This design was run with modified .lib files in place of the original ASAP7 PDK's. Gate delays, capacitances and power were changed (see the excerpt below), so these are not the results of the original ASAP7. The PDK's .lef, .gds and wire RC files are unchanged.

--- src/rtl/cpu_step_seq.sv ---
// Multi-cycle CPU control sequencer: IDLE/FETCH/DECODE/EXEC/MEM/WB/HALT with single-step and free-run.
// Optional MEM-state watchdog is enabled by defining MEM_TIMEOUT_EN.
module cpu_step_seq #(
  parameter int TMO_CYC = 16
) (
  input  logic        clk,
  input  logic        rst,
  input  logic        run_en,
  input  logic        step_req,
  input  logic [6:0]  op,
  input  logic        dm_ready,
  output logic [2:0]  state,
  output logic        ir_we,
  output logic        rf_we,
  output logic        dm_req,
  output logic        dm_wr,
  output logic        pc_we,
  output logic        busy,
  output logic        err,
  output logic [31:0] instr_cnt
);

  typedef enum logic [2:0] {
    S_IDLE   = 3'd0,
    S_FETCH  = 3'd1,
    S_DECODE = 3'd2,
    S_EXEC   = 3'd3,
    S_MEM    = 3'd4,
    S_WB     = 3'd5,
    S_HALT   = 3'd6
  } state_e;

  localparam logic [6:0] OP_LOAD  = 7'b0000011;
  localparam logic [6:0] OP_STORE = 7'b0100011;
  localparam logic [6:0] OP_ALU   = 7'b0110011;
  localparam logic [6:0] OP_ALUI  = 7'b0010011;

  state_e      state_q, state_d;
  logic        err_q, err_d;
  logic [31:0] cnt_q;
  logic        is_store;
  logic        tmo_hit;
  state_e      retire_st;

  assign is_store  = (op == OP_STORE);
  assign retire_st = run_en ? S_FETCH : S_IDLE;

`ifdef MEM_TIMEOUT_EN
  logic [15:0] wait_q;

  // Wait counter restarts on every MEM entry and only advances while memory stalls.
  always_ff @(posedge clk or posedge rst) begin
    if (rst) begin
      wait_q <= 16'd0;
    end else if (state_q != S_MEM) begin
      wait_q <= 16'd0;
    end else if (!dm_ready) begin
      wait_q <= wait_q + 16'd1;
    end
  end

  assign tmo_hit = (state_q == S_MEM) && (wait_q == 16'(TMO_CYC));
`else
  logic unused_tmo;
  assign unused_tmo = ^TMO_CYC;
  assign tmo_hit    = 1'b0;
`endif

  always_comb begin
    state_d = state_q;
    err_d   = err_q;
    case (state_q)
      S_IDLE:   if (run_en || step_req) state_d = S_FETCH;
      S_FETCH:  state_d = S_DECODE;
      S_DECODE: state_d = S_EXEC;
      S_EXEC: begin
        if (op == OP_LOAD || op == OP_STORE) begin
          state_d = S_MEM;
        end else if (op == OP_ALU || op == OP_ALUI) begin
          state_d = S_WB;
        end else begin
          state_d = S_HALT;
          err_d   = 1'b1;
        end
      end
      // A timeout wins over a late dm_ready so the access never retires.
      S_MEM: begin
        if (tmo_hit) begin
          state_d = S_HALT;
          err_d   = 1'b1;
        end else if (dm_ready) begin
          state_d = is_store ? retire_st : S_WB;
        end
      end
      S_WB:     state_d = retire_st;
      S_HALT:   state_d = S_HALT;
      default:  state_d = S_HALT;
    endcase
  end

  always_comb begin
    ir_we  = (state_q == S_FETCH);
    rf_we  = (state_q == S_WB);
    dm_req = (state_q == S_MEM);
    dm_wr  = (state_q == S_MEM) && is_store;
    pc_we  = (state_q == S_WB) ||
             ((state_q == S_MEM) && is_store && dm_ready && !tmo_hit);
    busy   = (state_q != S_IDLE) && (state_q != S_HALT);
  end

  always_ff @(posedge clk or posedge rst) begin
    if (rst) begin
      state_q <= S_IDLE;
      err_q   <= 1'b0;
      cnt_q   <= 32'd0;
    end else begin
      state_q <= state_d;
      err_q   <= err_d;
      cnt_q   <= cnt_q + {31'd0, pc_we};
    end
  end

  assign state     = state_q;
  assign err       = err_q;
  assign instr_cnt = cnt_q;

endmodule

--- config.mk ---
export PLATFORM = asap7
export DESIGN_NAME = cpu_step_seq
export DESIGN_NICKNAME = d
export VERILOG_FILES = /design/src/rtl/cpu_step_seq.sv
export SDC_FILE = /design/constraint.sdc
export NUM_CORES = 1
export LEC_CHECK = 0
export BC_NLDM_LIB_FILES = /design/modified/asap7sc7p5t_AO_RVT_FF_nldm_211120.lib /design/modified/asap7sc7p5t_INVBUF_RVT_FF_nldm_220122.lib /design/modified/asap7sc7p5t_OA_RVT_FF_nldm_211120.lib /design/modified/asap7sc7p5t_SIMPLE_RVT_FF_nldm_211120.lib /design/modified/asap7sc7p5t_SEQ_RVT_FF_nldm_220123.lib
export BUFFER_PORTS_ARGS = -buffer_cell BUFx2_ASAP7_75t_R
export CORE_MARGIN = 1
export CORE_UTILIZATION = 46
export CORNER = BC
export DETAILED_ROUTE_END_ITERATION = 8
export HOLD_SLACK_MARGIN = 5.0
export PLACE_DENSITY = 0.82
export SLEW_MARGIN = 20
export SYNTH_ARGS = -nofsm -noshare
export SYNTH_HDL_FRONTEND = slang
export SYNTH_SLANG_ARGS = --single-unit
--- constraint.sdc ---
# times in ps, capacitances in fF
create_clock -name clk -period 325 [get_ports clk]
set_input_delay 32.5 -clock clk [delete_from_list [all_inputs] [get_ports clk]]
set_output_delay 32.5 -clock clk [all_outputs]
set_load 2 [all_outputs]
--- asap7_excerpts/config.mk ---
# Excerpt of asap7/config.mk
# A value set with ?= is a default, which the design's own settings replace.
export DONT_USE_CELLS          = *x1p*_ASAP7* *xp*_ASAP7*
export DONT_USE_CELLS          += SDF* ICG*
export MIN_ROUTING_LAYER       ?= M2
export MIN_CLK_ROUTING_LAYER   ?= M4
export MAX_ROUTING_LAYER       ?= M7
--- asap7_excerpts/tech.lef ---
# Excerpt of asap7/lef/asap7_tech_1x_201209.lef
LAYER M2
  TYPE ROUTING ;
  DIRECTION HORIZONTAL ;
  WIDTH 0.018 ;
  PITCH 0.045 0.036 ;
END M2
LAYER M3
  TYPE ROUTING ;
  DIRECTION VERTICAL ;
  PITCH 0.036 ;
  WIDTH 0.018 ;
END M3
LAYER M4
  TYPE ROUTING ;
  DIRECTION HORIZONTAL ;
  PITCH 0.048 ;
  WIDTH 0.024 ;
END M4
LAYER M5
  TYPE ROUTING ;
  DIRECTION VERTICAL ;
  PITCH 0.048 ;
  WIDTH 0.024 ;
END M5
LAYER M6
  TYPE ROUTING ;
  DIRECTION HORIZONTAL ;
  PITCH 0.064 ;
  WIDTH 0.032 ;
END M6
LAYER M7
  TYPE ROUTING ;
  DIRECTION VERTICAL ;
  PITCH 0.064 ;
  WIDTH 0.032 ;
  TYPE ROUTING ;
  DIRECTION VERTICAL ;
END M7
# Excerpt of asap7/lef/asap7sc7p5t_28_R_1x_220121a.lef
SITE asap7sc7p5t
  CLASS CORE ;
  SIZE 0.054 BY 0.270 ;
END asap7sc7p5t
--- asap7_excerpts/setRC.tcl ---
# Excerpt of asap7/setRC.tcl
# kohm/um and fF/um, for estimates until the routed wires are extracted.
set_layer_rc -layer M2 -resistance 4.62311E-02 -capacitance 1.84542E-01
set_layer_rc -layer M3 -resistance 3.63251E-02 -capacitance 1.53955E-01
set_layer_rc -layer M4 -resistance 2.03083E-02 -capacitance 1.89434E-01
set_layer_rc -layer M5 -resistance 1.93005E-02 -capacitance 1.71593E-01
set_layer_rc -layer M6 -resistance 1.18619E-02 -capacitance 1.76146E-01
set_layer_rc -layer M7 -resistance 1.25311E-02 -capacitance 1.47030E-01
set_wire_rc -signal -resistance 3.23151E-02 -capacitance 1.73323E-01
set_wire_rc -clock -resistance 5.13971E-02 -capacitance 1.44549E-01
--- asap7_excerpts/modified/cells.lib ---
/* modified .lib (not the original values) */
/* Excerpt of the modified library that the flow read. It holds, for a selection of cell families,
   the type with the most instances after synthesis of run 1. It also covers part of the worst setup
   path after layout of run 1. Delay tables are given for some arcs of that path, cut to the rows
   and columns near its slews and loads. The other tables are samples, cut to their first index
   points. All files have the units and conditions of the first. Everything else is left out. */
/* /design/modified/asap7sc7p5t_AO_RVT_FF_nldm_211120.lib (modified) */
library (asap7sc7p5t_AO_RVT_FF_nldm_211120) {
  delay_model : table_lookup;
  capacitive_load_unit (1,ff);
  leakage_power_unit : "1pW";
  time_unit : "1ps";
  voltage_unit : "1V";
  nom_voltage : 0.77;
  lu_table_template (delay_template_7x7_x1) {
    variable_1 : input_net_transition;
    variable_2 : total_output_net_capacitance;
  }
  cell (AO21x1_ASAP7_75t_R) {
    area : 0.08748;
    leakage_power () {
      value : 97.598;
    }
    pin (Y) {
      direction : output;
      function : "(A1 * A2) + (B)";
      timing () {
        related_pin : "A1";
        timing_sense : positive_unate;
        timing_type : combinational;
        cell_rise (delay_template_7x7_x1) {
          index_1 ("5, 10, 20");
          index_2 ("0.72, 1.44, 2.88");
          values ( \
            "12.5516, 14.8671, 19.0145", \
            "13.4453, 15.7646, 19.9065", \
            "14.925, 17.2868, 21.4727" \
          );
        }
      }
    }
    pin (A1) {
      direction : input;
      capacitance : 0.471206;
    }
    pin (A2) {
      direction : input;
      capacitance : 0.481971;
    }
    pin (B) {
      direction : input;
      capacitance : 0.482192;
    }
  }
}
/* /design/modified/asap7sc7p5t_INVBUF_RVT_FF_nldm_220122.lib (modified) */
library (asap7sc7p5t_INVBUF_RVT_FF_nldm_211120) {
  lu_table_template (delay_template_7x7_x1) {
    variable_1 : input_net_transition;
    variable_2 : total_output_net_capacitance;
  }
  power_lut_template (power_template_7x7_x1) {
    variable_1 : input_transition_time;
    variable_2 : total_output_net_capacitance;
  }
  cell (BUFx2_ASAP7_75t_R) {
    area : 0.0729;
    leakage_power () {
      value : 120.03;
    }
    pin (Y) {
      direction : output;
      function : "A";
      timing () {
        related_pin : "A";
        timing_sense : positive_unate;
        timing_type : combinational;
        cell_rise (delay_template_7x7_x1) {
          index_1 ("5, 10");
          index_2 ("1.44, 2.88");
          values ( \
            "20.6611, 24.3847", \
            "23.1438, 26.8579" \
          );
        }
      }
    }
    pin (A) {
      direction : input;
      capacitance : 0.611665;
    }
  }
  cell (INVx1_ASAP7_75t_R) {
    area : 0.04374;
    leakage_power () {
      value : 74.6911;
    }
    pin (Y) {
      direction : output;
      function : "!A";
      timing () {
        related_pin : "A";
        timing_sense : negative_unate;
        timing_type : combinational;
        cell_rise (delay_template_7x7_x1) {
          index_1 ("5, 10, 20");
          index_2 ("0.72, 1.44, 2.88");
          values ( \
            "6.07471, 8.38454, 12.9075", \
            "7.80342, 10.3514, 14.8541", \
            "10.2499, 13.6344, 18.9677" \
          );
        }
      }
      internal_power () {
        related_pin : "A";
        rise_power (power_template_7x7_x1) {
          index_1 ("5, 10, 20");
          index_2 ("0.72, 1.44");
          values ( \
            "0.16392, 0.168822", \
            "0.157827, 0.160777", \
            "0.159955, 0.161108" \
          );
        }
      }
    }
    pin (A) {
      direction : input;
      capacitance : 0.574321;
    }
  }
}
/* /design/modified/asap7sc7p5t_OA_RVT_FF_nldm_211120.lib (modified) */
library (asap7sc7p5t_OA_RVT_FF_nldm_211120) {
  lu_table_template (delay_template_7x7_x1) {
    variable_1 : input_net_transition;
    variable_2 : total_output_net_capacitance;
  }
  cell (OAI21x1_ASAP7_75t_R) {
    area : 0.11664;
    leakage_power () {
      value : 108.974;
    }
    pin (Y) {
      direction : output;
      function : "(!A1 * !A2) + (!B)";
      timing () {
        related_pin : "A1";
        timing_sense : negative_unate;
        timing_type : combinational;
        cell_rise (delay_template_7x7_x1) {
          index_1 ("5, 10");
          index_2 ("0.72, 1.44");
          values ( \
            "8.76771, 10.971", \
            "10.4989, 12.6677" \
          );
        }
      }
    }
    pin (A1) {
      direction : input;
      capacitance : 1.38792;
    }
    pin (A2) {
      direction : input;
      capacitance : 1.20839;
    }
    pin (B) {
      direction : input;
      capacitance : 1.54436;
    }
  }
}
/* /design/modified/asap7sc7p5t_SIMPLE_RVT_FF_nldm_211120.lib (modified) */
library (asap7sc7p5t_SIMPLE_RVT_FF_nldm_250407) {
  lu_table_template (delay_template_7x7) {
    variable_1 : input_net_transition;
    variable_2 : total_output_net_capacitance;
  }
  power_lut_template (power_template_7x7) {
    variable_1 : input_transition_time;
    variable_2 : total_output_net_capacitance;
  }
  cell (AND3x1_ASAP7_75t_R) {
    area : 0.08748;
    cell_leakage_power : 94.789;
    leakage_power () {
      value : 94.789;
    }
    pin (Y) {
      direction : output;
      function : "(A * B * C)";
      timing () {
        related_pin : "A";
        timing_sense : positive_unate;
        timing_type : combinational;
        cell_rise (delay_template_7x7) {
          index_1 ("5, 10");
          index_2 ("0.72, 1.44, 2.88");
          values ( \
            "15.2327, 17.7084, 21.9358", \
            "16.4471, 18.909, 23.1298" \
          );
        }
      }
    }
    pin (A) {
      direction : input;
      capacitance : 0.522658;
    }
    pin (B) {
      direction : input;
      capacitance : 0.489958;
    }
    pin (C) {
      direction : input;
      capacitance : 0.516334;
    }
  }
  cell (NAND2x1_ASAP7_75t_R) {
    area : 0.08748;
    cell_leakage_power : 112.455;
    leakage_power () {
      value : 112.455;
    }
    pin (Y) {
      direction : output;
      function : "(!A) + (!B)";
      timing () {
        related_pin : "A";
        timing_sense : negative_unate;
        timing_type : combinational;
        cell_rise (delay_template_7x7) {
          index_1 ("5, 10");
          index_2 ("0.72, 1.44");
          values ( \
            "9.69368, 12.1965", \
            "11.7425, 14.2603" \
          );
        }
      }
    }
    pin (A) {
      direction : input;
      capacitance : 0.798445;
    }
    pin (B) {
      direction : input;
      capacitance : 0.799607;
    }
  }
  cell (NOR2x1_ASAP7_75t_R) {
    area : 0.08748;
    cell_leakage_power : 61.9284;
    leakage_power () {
      value : 61.9284;
    }
    pin (Y) {
      direction : output;
      function : "(!A * !B)";
      timing () {
        related_pin : "A";
        timing_sense : negative_unate;
        timing_type : combinational;
        cell_rise (delay_template_7x7) {
          index_1 ("5, 10");
          index_2 ("0.72, 1.44");
          values ( \
            "7.07036, 9.03887", \
            "8.34035, 10.3717" \
          );
        }
      }
    }
    pin (A) {
      direction : input;
      capacitance : 1.01318;
    }
    pin (B) {
      direction : input;
      capacitance : 1.0269;
    }
  }
  cell (OR3x1_ASAP7_75t_R) {
    area : 0.08748;
    cell_leakage_power : 161.631;
    leakage_power () {
      value : 161.631;
    }
    pin (Y) {
      direction : output;
      function : "(A) + (B) + (C)";
      timing () {
        related_pin : "A";
        timing_sense : positive_unate;
        timing_type : combinational;
        cell_fall (delay_template_7x7) {
          index_1 ("20, 40");
          index_2 ("0.72, 1.44, 2.88, 5.76");
          values ( \
            "29.1443, 32.5138, 38.1368, 47.8961", \
            "35.0238, 38.5077, 44.2754, 54.2325" \
          );
        }
      }
      timing () {
        related_pin : "C";
        timing_sense : positive_unate;
        timing_type : combinational;
        cell_fall (delay_template_7x7) {
          index_1 ("5, 10, 20, 40");
          index_2 ("0.72, 1.44, 2.88");
          values ( \
            "26.0675, 29.4561, 35.0783", \
            "27.2349, 30.6222, 36.243", \
            "29.4825, 32.8541, 38.4776", \
            "32.8499, 36.3329, 42.1187" \
          );
        }
      }
    }
    pin (A) {
      direction : input;
      capacitance : 0.614473;
    }
    pin (B) {
      direction : input;
      capacitance : 0.576396;
    }
    pin (C) {
      direction : input;
      capacitance : 0.607492;
    }
  }
  cell (OR5x1_ASAP7_75t_R) {
    area : 0.11664;
    pin (Y) {
      direction : output;
      function : "(A) + (B) + (C) + (D) + (E)";
      timing () {
        related_pin : "E";
        timing_sense : positive_unate;
        timing_type : combinational;
        cell_fall (delay_template_7x7) {
          index_1 ("10, 20, 40, 80");
          index_2 ("1.44, 2.88");
          values ( \
            "46.8747, 53.6892", \
            "48.7978, 55.6028", \
            "51.9559, 58.7679", \
            "56.0607, 63.0771" \
          );
        }
      }
    }
    pin (A) {
      direction : input;
      capacitance : 0.5333;
    }
    pin (B) {
      direction : input;
      capacitance : 0.491129;
    }
    pin (C) {
      direction : input;
      capacitance : 0.489246;
    }
    pin (D) {
      direction : input;
      capacitance : 0.489627;
    }
    pin (E) {
      direction : input;
      capacitance : 0.52795;
    }
  }
  cell (TIEHIx1_ASAP7_75t_R) {
    area : 0.04374;
    cell_leakage_power : 0.951331;
    leakage_power () {
      value : 0.951331;
    }
    pin (H) {
      direction : output;
      function : "1";
    }
  }
  cell (XNOR2x1_ASAP7_75t_R) {
    area : 0.17496;
    pin (Y) {
      direction : output;
      function : "(A * B) + (!A * !B)";
      timing () {
        related_pin : "B";
        timing_sense : non_unate;
        timing_type : combinational;
        cell_rise (delay_template_7x7) {
          index_1 ("20, 40");
          index_2 ("0.72, 1.44");
          values ( \
            "11.8455, 14.3893", \
            "14.8562, 17.9034" \
          );
        }
      }
    }
    pin (A) {
      direction : input;
      capacitance : 1.29454;
    }
    pin (B) {
      direction : input;
      capacitance : 1.30841;
    }
  }
  cell (XNOR2x2_ASAP7_75t_R) {
    area : 0.16038;
    cell_leakage_power : 345.778;
    leakage_power () {
      value : 345.778;
    }
    pin (Y) {
      direction : output;
      function : "(A * B) + (!A * !B)";
      internal_power () {
        related_pin : "B";
        rise_power (power_template_7x7) {
          index_1 ("5, 10, 20");
          index_2 ("1.44, 2.88, 5.76");
          values ( \
            "1.29407, 1.31449, 1.33183", \
            "1.28171, 1.30091, 1.3193", \
            "1.27422, 1.2938, 1.31236" \
          );
        }
      }
    }
    pin (A) {
      direction : input;
      capacitance : 0.833325;
    }
    pin (B) {
      direction : input;
      capacitance : 0.781042;
    }
  }
}
/* /design/modified/asap7sc7p5t_SEQ_RVT_FF_nldm_220123.lib (modified) */
library (asap7sc7p5t_SEQ_RVT_FF_nldm_220123) {
  lu_table_template (delay_template_7x7) {
    variable_1 : input_net_transition;
    variable_2 : total_output_net_capacitance;
  }
  power_lut_template (passive_power_template_7x1) {
    variable_1 : input_transition_time;
  }
  cell (DFFASRHQNx1_ASAP7_75t_R) {
    area : 0.37908;
    leakage_power () {
      value : 265.033;
    }
    pin (QN) {
      direction : output;
      function : "IQN";
      timing () {
        related_pin : "CLK";
        timing_sense : non_unate;
        timing_type : rising_edge;
        cell_fall (delay_template_7x7) {
          index_1 ("20, 40");
          index_2 ("2.88, 5.76, 11.52");
          values ( \
            "46.5002, 55.2643, 69.3989", \
            "50.2654, 59.0366, 73.1798" \
          );
        }
      }
    }
    pin (CLK) {
      direction : input;
      capacitance : 0.412585;
      internal_power () {
        when : "(!D * !RESETN * !SETN * !QN)";
        rise_power (passive_power_template_7x1) {
          index_1 ("5, 10, 20");
          values ( \
            "0.28098, 0.276914, 0.272976" \
          );
        }
      }
    }
    pin (D) {
      direction : input;
      capacitance : 0.511212;
    }
    pin (RESETN) {
      direction : input;
      capacitance : 0.658385;
    }
    pin (SETN) {
      direction : input;
      capacitance : 0.954857;
    }
    ff (IQN,IQNN) {
      clear : "!SETN";
      clocked_on : "CLK";
      next_state : "!D";
      preset : "!RESETN";
    }
  }
}
Results with the modified .lib:
; Word level (Yosys, flattened, before mapping)
; Index checks and enable logic that the tools add are counted.
[word_totals]
reg_bits = 36
input_bits = 12
output_inout_bits = 42
word_cells = 36
[classes]
addsub = 1
eq_ne = 12
n_mux = 7
n_bitwise = 2
n_reduce_logical = 11
[ops]
columns = operator, n
row1 = $add A32 B1 Y32, 1
row2 = $pmux W3 S6, 1
row3 = $eq A7 B6 Y1 const B, 2
row4 = $mux W3, 3
row5 = $eq A7 B2 Y1 const B, 1
row6 = $eq A7 B5 Y1 const B, 1
row7 = $eq A3 B2 Y1 const B, 2
row8 = $eq A3 B3 Y1 const B, 2
row9 = $logic_or A1 B1 Y1, 4
row10 = $mux W2, 2
row11 = $ne A2 B2 Y1 const B, 2
row12 = $eq A3 B1 Y1 const B, 1
row13 = $logic_and A1 B1 Y1, 3
row14 = $logic_not A3 Y1, 1
row15 = $ne A3 B3 Y1 const B, 1
row16 = $reduce_and A3 Y1, 1
row17 = $reduce_bool A3 Y1, 1
row18 = $not A1 Y1, 2
row19 = $reduce_and A2 Y1, 1
row20 = $mux W1, 1

; Logic depth before layout (Yosys ltp)
; Gate-level depths: netlist of run 1.
[logic_depth]
ltp_word = 5
mapped_depth = 9
depth_no_buf = 6

; Worst setup path before layout of run 1
; OpenSTA, ideal clock, no wires.
[synth_path]
kind = register to register
start = register state_q[2] (netlist: state[2])
end = register cnt_q[21] (netlist: instr_cnt[21])
setup_ps = 13.4
arrival_time_ps = 253.6
required_ps = 311.6
path_slack_ps = 58.0
path_stages_with_launch = 8
path_buffers = 2
period_less_slack_ps = 267.0
cell_sequence = DFFASRHQNx1 > BUFx4f > OR3x1 > OR5x1 > AND2x2 > BUFx6f > OR4x1 > XNOR2x2
[synth_via]
elab_chain_cells = 5
elab_cells_between_ends = 6
cone_classes = 1 x add/sub / 2 x eq/ne / 3 x reduce/logical
[synth_lines]
columns = element, line_no
row1 = "start, declared", 38  ; state_e state_q, state_d;
row2 = "start signal, assigned", 117  ; state_q <= state_d;
row3 = $eq A3 B3 Y1, 107  ; ((state_q == S_MEM) && is_store && dm_ready && !tmo_hit);
row4 = $logic_and A1 B1 Y1 (2 in series), 107
row5 = $logic_or A1 B1 Y1 *, 106  ; pc_we = (state_q == S_WB) ||
row6 = $add A32 B1 Y32 *, 119  ; cnt_q <= cnt_q + {31'd0, pc_we};
row7 = "end signal, assigned", 119
row8 = "end, declared", 40  ; logic [31:0] cnt_q;
; Every way passes the cells marked *; elsewhere a longest branch is shown, timed or not.
; A chain may end at the register's enable or synchronous reset.

; Worst setup path after layout of run 1
[layout_path]
start = register cnt_q[6] (netlist: instr_cnt[6])
end = register cnt_q[30] (netlist: instr_cnt[30])
[layout_via]
elab_chain_cells = 1
[layout_lines]
columns = element, line_no
row1 = $add A32 B1 Y32, 119
; Every way passes these cells.

; Cells and area after synthesis of run 1, for the excerpt's cell types
[synth_cells_by_type]
columns = cell, n, total_area_um2
row1 = INVx1, 44, 1.925
row2 = DFFASRHQNx1, 36, 13.647
row3 = XNOR2x2, 24, 3.849
row4 = OR3x1, 16, 1.400
row5 = OR5x1, 13, 1.516
row6 = XNOR2x1, 7, 1.225
row7 = NOR2x1, 7, 0.612
row8 = AND3x1, 6, 0.525
row9 = AO21x1, 6, 0.525
row10 = NAND2x1, 4, 0.350
row11 = OAI21x1, 3, 0.350
row12 = BUFx2, 3, 0.219
row13 = TIEHIx1, 1, 0.044
row14 = types not in the excerpt (15), 34, 3.616
row15 = total, 204, 29.802

; Cell delays on the worst setup path of the routed design of run 1
; Extracted parasitics: loads include the wires, and delays are computed at the effective capacitance, not at the whole load.
[layout_path_start]
kind = register to register
launch_clock_arrival_ps = 60.9
[layout_arcs]
columns = cell, pins, edge_in_out, wire_delay_in_ps, input_transition_ps, fanout, load_fF, cell_delay_ps
row1 = DFFASRHQNx1, CLK -> QN, rise -> fall, 0.0, 31.5, 6, 4.35, 52.9
row2 = OR4x1, A -> Y, fall -> fall, 0.6, 32.6, 3, 2.46, 45.9
row3 = OR3x1, A -> Y, fall -> fall, 0.2, 25.8, 2, 1.95, 36.1
row4 = OR3x1, C -> Y, fall -> fall, 0.3, 20.1, 2, 1.38, 32.5
row5 = OR3x1, C -> Y, fall -> fall, 0.1, 16.1, 3, 2.40, 35.7
row6 = OR5x1, E -> Y, fall -> fall, 0.1, 23.4, 1, 1.57, 49.8
row7 = XNOR2x1, B -> Y, fall -> rise, 0.2, 21.5, 1, 0.73, 12.1
[layout_path_end]
arrival_time_ps = 327.5
required_ps = 373.8
path_slack_ps = 46.3

Results with the modified .lib:
==> results.cfg, run 1 <==
[drt]
via_per_inst = 5.95
wl_per_cell_um = 1.52
drt_iter0_drc = 51
antenna_left = 0
drc_errors = 0
finalWirelength_um = 536
route.vias.total = 2100
drtPass1Iterations = 3

[logic_synthesis]
synthDistinctLibCells = 28
syn_area_um2 = 29.8
synth_ff_type = DFFASRHQNx1
synthTopCellsByArea = DFFASRHQNx1 (46%), XNOR2x2 (13%), INVx1 (6.5%)
yosys.area.top_type = DFFASRHQNx1
synth_area_per_cell_um2 = 0.146
synth_top_area_share_pct = 45.8
synth_seq_cells = 36
synthCells = 204
yosys_warnings = 1
synth-seq-area-share_pct = 45.8
async_flop_share_pct = 100

[cells_and_area]
diodes = 0
layout.nets = 306
final_common_cell = BUFx2
final_cell_mix = BUFx2 (61), INVx1 (46), DFFASRHQNx1 (36), TIEHIx1 (36), XNOR2x2 (24)
drive_above_1_share_pct = 33.9
area_growth_pct = 23.7
fin_util_pct = 58.9

[clock_network]
cts_max_path_buffers = 2
clk_latency_ps = 61
root_buffer = BUFx2
tritoncts = done
cts_max_level = 2
hold_buffers = 3
clk_pin_slew_worst_paths_ps = 32
cts.repair.resized = 0
cts_sinks = 36
cts_buffers = 5
post-cts-setup-buffers = 0

[die]
ios = 54
die_w_um = 10.0
core_um2 = 62.6
dieArea_um2 = 101
row_count = 29
fp.dieH_um = 10.0
initial_core_util_pct = 47.6

[setup_path]
crit_type = reg2reg
cp_slowest_cell = DFFASRHQNx1
crit_start = instr_cnt[6]$_DFF_PP0_
crit_top_cell = OR3x1
worstPathCellList = OR4x1, OR3x1, OR3x1, OR3x1, OR5x1, XNOR2x1
path_buf_inv = 0
required_ps = 374
slowest_delay_ps = 53
r2r-start = instr_cnt[6]$_DFF_PP0_
critical_path_peak_fanout = 6
cp-start-kind = flop
worstPathArrival_ps = 328
cp-end-kind = flop
critPathTopFamily = simple AND/OR/NAND/NOR gates

[min_path]
min_from = op[5]
hp-class = in2reg

[pwr]
leakagePower_nw = 35.3
ir_worst_vdd_v = 0.00261
power.density_nw_per_um2 = 12000

[place]
gp_congestion = 0.531
numPortBuffers = 53
dp_hpwl_um = 421

[global_route]
grt_overflow = 0
grt_pass1_wl_um = 900
grtUsageTotal_pct = 6.92
grt_max_degree = 37
grt_pass1_vias = 1990

[sta]
whs_ps = 15.4
finalCritPeriodShare_pct = 85.8
setup_violations = 0
fin_tns_setup_ps = 0
finalMaxSlewViolations = 0
tightestPinTransition_ps = 223
max_freq_ghz = 3.59
rsz0062_at_grt = false
slew_headroom_pct = 30.3
period_minus_slack_ps = 279
hold_violations = 0
clock_skew_ps = 3.92

[flow_run]
maxCapViolCount = 0

[outcome]
outcome = finished, final reports clean
[state kept, by name (all words and copies together), names as in the netlist]
name       flops
state          3
instr_cnt     32
err            1
[worst register-to-register path, stage by stage (launching register included)]
cell	delay (ps)
DFFASRHQNx1	53
OR4x1	46
OR3x1	36
OR3x1	33
OR3x1	36
OR5x1	50
XNOR2x1	12
[path summary, 6_finish.rpt]
path / slack (ps) / depth (start not counted) / end
setup / recovery: 46 / 6 / instr_cnt[30]$_DFF_PP0_
setup reg to reg: 46 / 6 / instr_cnt[30]$_DFF_PP0_
min in group asynchronous: 33 / 2 / state[0]$_DFFE_PP0P_
hold reg to reg: 41 / 2 / instr_cnt[31]$_DFF_PP0_
max in group asynchronous: 255 / 2 / state[2]$_DFFE_PP0P_
hold / removal: 15 / 4 / state[2]$_DFFE_PP0P_
[per-stage QoR]
stage | instance area [um^2] | setup slack (ps) | power, W | instances
finish | 36.9 | 46.3 | 0.000443 | 353
global route | 36.9 | 39.9 | 0.000461 | 353
CTS | 36.9 | 47.1 | 0.000446 | 353
detailed placement | 36.1 | 50.4 | 0.000348 | 342
global placement | 36.1 | 51.5 | 0.000346 | 342
floorplan | 31.3 | 58.0 | 0.000300 | 239
[logic make-up (layout without fill, tap and decap cells)]
kind of cell,Yosys count,count (layout),synth area share (%)
buf+inv,55,111,9.83
flops,36,36,45.8
simple gates,66,66,21.2
other cells,1,36,0.147
xor+xnor,31,31,17.0
compound gates,15,15,6.02
[layer usage]
layer	vias to the layer above	global-route usage, %	wire length (um)
M7	-	0	0
M6	0	0	0
M5	0	2.85	31
M4	38	2.90	59
M3	139	13.3	256
M2	1127	15.0	188
M1	796	-	-
[area by class of cell]
class                      instances  area, um^2
tie                               36        1.57
fill                             335        25.7
multi-input combinational        112        13.2
sequential                        36        13.6
clock inverter                     2      0.0875
tap                               58        1.69
timing repair buffer              56        4.08
clock buffer                       6       0.481
inverter                          47        2.13
[synth_stat cells, types with 3 or more instances]
cell	number
XNOR2x1	7
AND3x1	6
OAI21x1	3
NOR2x1	7
NAND2x1	4
OR2x2	5
AO21x1	6
XNOR2x2	24
OR5x1	13
OR3x1	16
INVx1	44
BUFx2	3
AND2x2	4
DFFASRHQNx1	36
OR4x1	9
[report_power, final]
| part | internal (W) | total (W) | leakage, nW | switching (W) |
|---|---|---|---|---|
| Clock | 0.0000486 | 0.0000947 | 0.510 | 0.0000461 |
| Sequential | 0.000143 | 0.000176 | 6.05 | 0.0000331 |
| Combinational | 0.000105 | 0.000173 | 28.7 | 0.0000679 |
Note: power is estimated with default switching activity, not from simulation.
==> run 2, diff against run 1 <==
--- a/config.mk
+++ b/config.mk
@@ -7,6 +7,7 @@
 export LEC_CHECK = 0
 export BC_NLDM_LIB_FILES = /design/modified/asap7sc7p5t_AO_RVT_FF_nldm_211120.lib /design/modified/asap7sc7p5t_INVBUF_RVT_FF_nldm_220122.lib /design/modified/asap7sc7p5t_OA_RVT_FF_nldm_211120.lib /design/modified/asap7sc7p5t_SIMPLE_RVT_FF_nldm_211120.lib /design/modified/asap7sc7p5t_SEQ_RVT_FF_nldm_220123.lib
 export BUFFER_PORTS_ARGS = -buffer_cell BUFx2_ASAP7_75t_R
+export CORE_ASPECT_RATIO = 1.5
 export CORE_MARGIN = 1
 export CORE_UTILIZATION = 46
 export CORNER = BC
Results with the modified .lib:
==> run 2 against run 1 <==
Compared with the run above:
- setup slack improved by 0.091 ps
- via count fell by 2.3%
- clock skew rose by 0.44 ps
- largest cell class unchanged
- sequential share of layout area fell by 0.41 points
- hold slack got worse by 0.89 ps
- combinational power barely moved
- die area rose by 0.66%
- clock-buffer cell count did not move
- final cell count rose by 4.0%
==> results.cfg, run 2 (synthesis gave the netlist of run 1 again) <==
[setup_path]
reg2regPathDepth = 6
critical_path_peak_fanout = 6
slowest_delay_ps = 53
critPathTopFamily = simple AND/OR/NAND/NOR gates
worstPathArrival_ps = 327
crit_start = instr_cnt[7]$_DFF_PP0_
r2r-start = instr_cnt[7]$_DFF_PP0_
cp-end-kind = flop
crit_top_cell = OR3x1
cp-start-kind = flop
crit_type = reg2reg
rr_endpoint = instr_cnt[30]$_DFF_PP0_
worstPathCellList = OR4x1, OR3x1, OR3x1, OR3x1, OR5x1, XNOR2x1
cp_slowest_cell = DFFASRHQNx1
required_ps = 374
path_buf_inv = 0
reg2reg_slack_ps = 46

[clock_network]
clk_pin_slew_worst_paths_ps = 33
cts_sinks = 36
cts.repair.resized = 0
cts_max_path_buffers = 2
tritoncts = done
cts_buffers = 5
cts_max_level = 2
clk_latency_ps = 62
root_buffer = BUFx2

[drt]
via_per_inst = 5.59
wl_per_cell_um = 1.51
drtPass1Iterations = 4
finalWirelength_um = 554
drt_iter0_drc = 36
antenna_left = 0
route.vias.total = 2052
drc_errors = 0

[outcome]
outcome = finished, final reports clean

[pwr]
p_int_w = 0.000296
p_sw_w = 0.000148
p_clk_share_pct = 21.4
leakagePower_nw = 35.3
ir_worst_vdd_v = 0.00299
pwr-share-comb_pct = 39.0
power.density_nw_per_um2 = 11900
switching_share_pct = 33.3
pwr-share-seq_pct = 39.5

[global_route]
grt_pass1_wl_um = 896
grt_max_degree = 37
grt_pass1_vias = 2033
grt_overflow = 0
grtUsageTotal_pct = 6.85

[place]
dp_hpwl_um = 443
numPortBuffers = 53
dp_slack_ps = 53.1
gp_congestion = 0.556
placed_cell_area_um2 = 36.5

[sta]
clock_skew_ps = 4.36
finalCritPeriodShare_pct = 85.7
fin_ws_ps = 46.4
tightestPinTransition_ps = 218
setup_violations = 0
hold_violations = 0
fin_tns_setup_ps = 0
period_minus_slack_ps = 279
finalMaxSlewViolations = 0
whs_ps = 14.6
rsz0062_at_grt = false
max_freq_ghz = 3.59
slew_headroom_pct = 31.8

[die]
initial_core_util_pct = 46.9
ios = 54
row_count = 36
die_w_um = 8.57
dieArea_um2 = 102
fp.dieH_um = 11.9
core_um2 = 63.5

[cells_and_area]
multi_input_area_um2 = 13.2
final_cell_mix = BUFx2 (61), INVx1 (46), DFFASRHQNx1 (36), TIEHIx1 (36), XNOR2x2 (24)
fill_cells = 321
largest_reg_flops = 32
seq_area_um2 = 13.6
diodes = 0
layout.nets = 306
drive_above_1_share_pct = 33.9
final_area_um2 = 37.3
area_growth_pct = 25.1
final_common_cell = BUFx2

[min_path]
hp-class = in2reg
min_from = op[5]
hold_path_depth = 4
min_to = state[2]$_DFFE_PP0P_

[flow_run]
maxCapViolCount = 0
==> run 2: cell type report <==
type / instances / area share, %
multi-input combinational: 112 / 35.4
clock buffer: 6 / 1.29
tap: 72 / 5.63
timing repair buffer: 56 / 11.0
tie: 36 / 4.22
clock inverter: 2 / 0.235
inverter: 47 / 5.71
sequential: 36 / 36.6
==> run 2: layer usage <==
layer	global-route usage (%)	wire (um)	vias up
M7	0	0	-
M6	0	0	0
M5	2.76	27	0
M4	3.37	58	23
M3	15.2	292	119
M2	12.1	175	1116
M1	-	-	794
==> run 2: power by group through the flow <==
stage / Combinational, W / Clock (W) / Sequential, W
2_1_floorplan: 0.000133 / 0 / 0.000167
3_3_place_gp: 0.000168 / 0 / 0.000179
3_5_place_dp: 0.000168 / 0 / 0.000179
4_1_cts: 0.000174 / 0.0000957 / 0.000175
5_1_grt: 0.000180 / 0.000100 / 0.000178
6_report: 0.000173 / 0.0000950 / 0.000176
==> run 2: timing repair <==
item                                   4_1_cts  5_1_grt
hold buffers                                 3        0
endpoints found under the hold margin        2        0
setup buffers                                0        0
==> run 2: stage by stage <==
| step | utilization (%) | total power [W] | instances |
|---|---|---|---|
| floorplan | - | 0.000300 | 239 |
| global placement | 57.5 | 0.000346 | 356 |
| detailed placement | 57.5 | 0.000348 | 356 |
| CTS | 58.7 | 0.000445 | 367 |
| global route | 58.7 | 0.000459 | 367 |
| finish | 58.7 | 0.000444 | 367 |
==> run 2: worst reg2reg max path: stages, from the launching register on <==
cell         delay (ps)
DFFASRHQNx1          53
OR4x1                48
OR3x1                36
OR3x1                32
OR3x1                36
OR5x1                50
XNOR2x1              12
==> run 2: how the worst max path moves through the flow <==
| stage | endpoint | slack (ps) | cells past startpoint |
|---|---|---|---|
| after floorplan | instr_cnt[21]$_DFF_PP0_ | 58 | 7 |
| after global placement | instr_cnt[8]$_DFF_PP0_ | 55 | 7 |
| after detailed placement | instr_cnt[8]$_DFF_PP0_ | 53 | 7 |
| after CTS | instr_cnt[30]$_DFF_PP0_ | 47 | 6 |
| after global routing | instr_cnt[30]$_DFF_PP0_ | 39 | 6 |
| final | instr_cnt[30]$_DFF_PP0_ | 46 | 6 |
==> run 3, diff against run 2 <==
--- a/config.mk
+++ b/config.mk
@@ -9,11 +9,11 @@
 export BUFFER_PORTS_ARGS = -buffer_cell BUFx2_ASAP7_75t_R
 export CORE_ASPECT_RATIO = 1.5
 export CORE_MARGIN = 1
-export CORE_UTILIZATION = 46
+export CORE_UTILIZATION = 55
 export CORNER = BC
 export DETAILED_ROUTE_END_ITERATION = 8
 export HOLD_SLACK_MARGIN = 5.0
-export PLACE_DENSITY = 0.82
+export PLACE_DENSITY = 0.93
 export SLEW_MARGIN = 20
 export SYNTH_ARGS = -nofsm -noshare
 export SYNTH_HDL_FRONTEND = slang
Results with the modified .lib:
==> run 3 against run 2 <==
Compared with the run above:
- sequential share of layout area about the same
- wire length up 0.72%
- final cell count down 1.6%
- global-route usage up 1.3 points
- highest routed layer unchanged
- final area about the same
- via count up 2.2%
- power up 5.9%
- sequential power about the same
- critical path type unchanged
- clock skew up 0.10 ps
==> results.cfg, run 3 (synthesis gave the netlist of run 1 again) <==
[drt]
m3_length_um = 306
drt-m2-wl_um = 171
drt_iter0_drc = 42
via_per_inst = 5.81
route.vias.total = 2097
drc_errors = 0
antenna_left = 0
routed-wl-m4_um = 56
wl_per_cell_um = 1.55
drtPass1Iterations = 4
finalWirelength_um = 558

[place]
placed_cell_area_um2 = 36.3
dp_hpwl_um = 450
numPortBuffers = 53
dp_slack_ps = 50.8
gp_congestion = 0.567

[setup_path]
cp-start-kind = flop
r2r-start = instr_cnt[6]$_DFF_PP0_
critical_path_peak_fanout = 6
reg2reg_slack_ps = 45
crit_start = instr_cnt[6]$_DFF_PP0_
cp-end-kind = flop
crit_top_cell = OR3x1
worstPathArrival_ps = 330
slowest_delay_ps = 54
cp_slowest_cell = DFFASRHQNx1
worstPathCellList = OR4x1, OR3x1, OR3x1, OR3x1, OR5x1, XNOR2x1
required_ps = 375
crit_type = reg2reg

[global_route]
grt_pass1_wl_um = 933
grtUsageTotal_pct = 8.16
grt_max_degree = 37
grt_pass1_vias = 2076
grt_overflow = 0

[cells_and_area]
final_common_cell = BUFx2
largest_reg_flops = 32
diodes = 0
fill_cells = 259
drive_above_1_share_pct = 34.6
final_cell_mix = BUFx2 (61), INVx1 (44), DFFASRHQNx1 (36), TIEHIx1 (36), XNOR2x2 (24)
layout.nets = 306
fin_util_pct = 70.4
final_area_um2 = 37.3
area_growth_pct = 25.0

[die]
fp.dieH_um = 11.0
die_w_um = 8.01
dieArea_um2 = 88.2
initial_core_util_pct = 56.3
row_count = 33
ios = 54
core_um2 = 52.9

[clock_network]
cts.repair.resized = 0
cts_max_path_buffers = 2
tritoncts = done
cts_sinks = 36
root_buffer = BUFx2
cts_max_level = 2
hold_buffers = 3
clk_pin_slew_worst_paths_ps = 34
post-cts-setup-buffers = 0
cts_buffers = 5
clk_latency_ps = 63

[sta]
finalMaxSlewViolations = 0
slew_headroom_pct = 33.6
hold_violations = 0
fin_ws_ps = 45.0
fin_tns_setup_ps = 0
tightestPinTransition_ps = 213
clock_skew_ps = 4.46
setup_violations = 0
finalCritPeriodShare_pct = 86.1
max_freq_ghz = 3.57
period_minus_slack_ps = 280
rsz0062_at_grt = false

[min_path]
hp-class = in2reg
min_from = op[5]

[flow_run]
maxCapViolCount = 0

[outcome]
outcome = finished, final reports clean

[pwr]
ir_worst_vdd_v = 0.00241
leakagePower_nw = 35.5
power.density_nw_per_um2 = 12600
run 3: changes by cell type in the layout (fill, tap and decap cells not counted), sizes merged:
| cell | previous run | this run |
|---|---|---|
| BUF | 62 | 64 |
| INV | 49 | 47 |
run 3: report_power, final:
group	total [W]	internal, W	switching (W)
registers	0.000176	0.000143	0.0000333
clock network	0.000119	0.0000705	0.0000488
logic	0.000175	0.000105	0.0000698
total	0.000470	0.000318	0.000152
run 3: final timing paths:
kind | cells past startpoint | end
worst max-delay path | 6 | instr_cnt[24]$_DFF_PP0_
worst min-delay path | 4 | state[2]$_DFFE_PP0P_
worst max register to register | 6 | instr_cnt[24]$_DFF_PP0_
worst min register to register | 2 | instr_cnt[31]$_DFF_PP0_
max in group asynchronous | 2 | instr_cnt[12]$_DFF_PP0_
min in group asynchronous | 2 | instr_cnt[21]$_DFF_PP0_
run 3: layer usage:
metal / global-route usage (%) / up-vias / part of all wire (%)
M1: - / 792 / -
M4: 3.50 / 29 / 10
M3: 17.9 / 136 / 55
M2: 14.7 / 1140 / 31
M6: 0 / 0 / 0
M7: 0 / - / 0
M5: 3.74 / 0 / 4.1
run 3: area by class of cell:
type | count | area, um^2 | share of cell area [%]
Timing Repair Buffer | 56 | 4.08 | 11.0
Tap cell | 66 | 1.92 | 5.17
Multi-Input combinational cell | 112 | 13.2 | 35.4
Sequential cell | 36 | 13.6 | 36.6
Tie cell | 36 | 1.57 | 4.23
Inverter | 47 | 2.13 | 5.71
Clock buffer | 8 | 0.714 | 1.92
run 3: per-stage QoR:
stage,total power (W),cells,hold WS [ps]
floorplan,0.000300,239,42.2
global placement,0.000346,350,40.2
global route,0.000484,361,10.1
CTS,0.000471,361,11.1
finish,0.000470,361,13.7
detailed placement,0.000348,350,40.3
run 3: worst max-delay path, delay by kind of cell (launching register included):
family	cells	cell delay, ps
XOR/XNOR	1	12
flip-flops	1	54
AND/OR/NAND/NOR	5	199
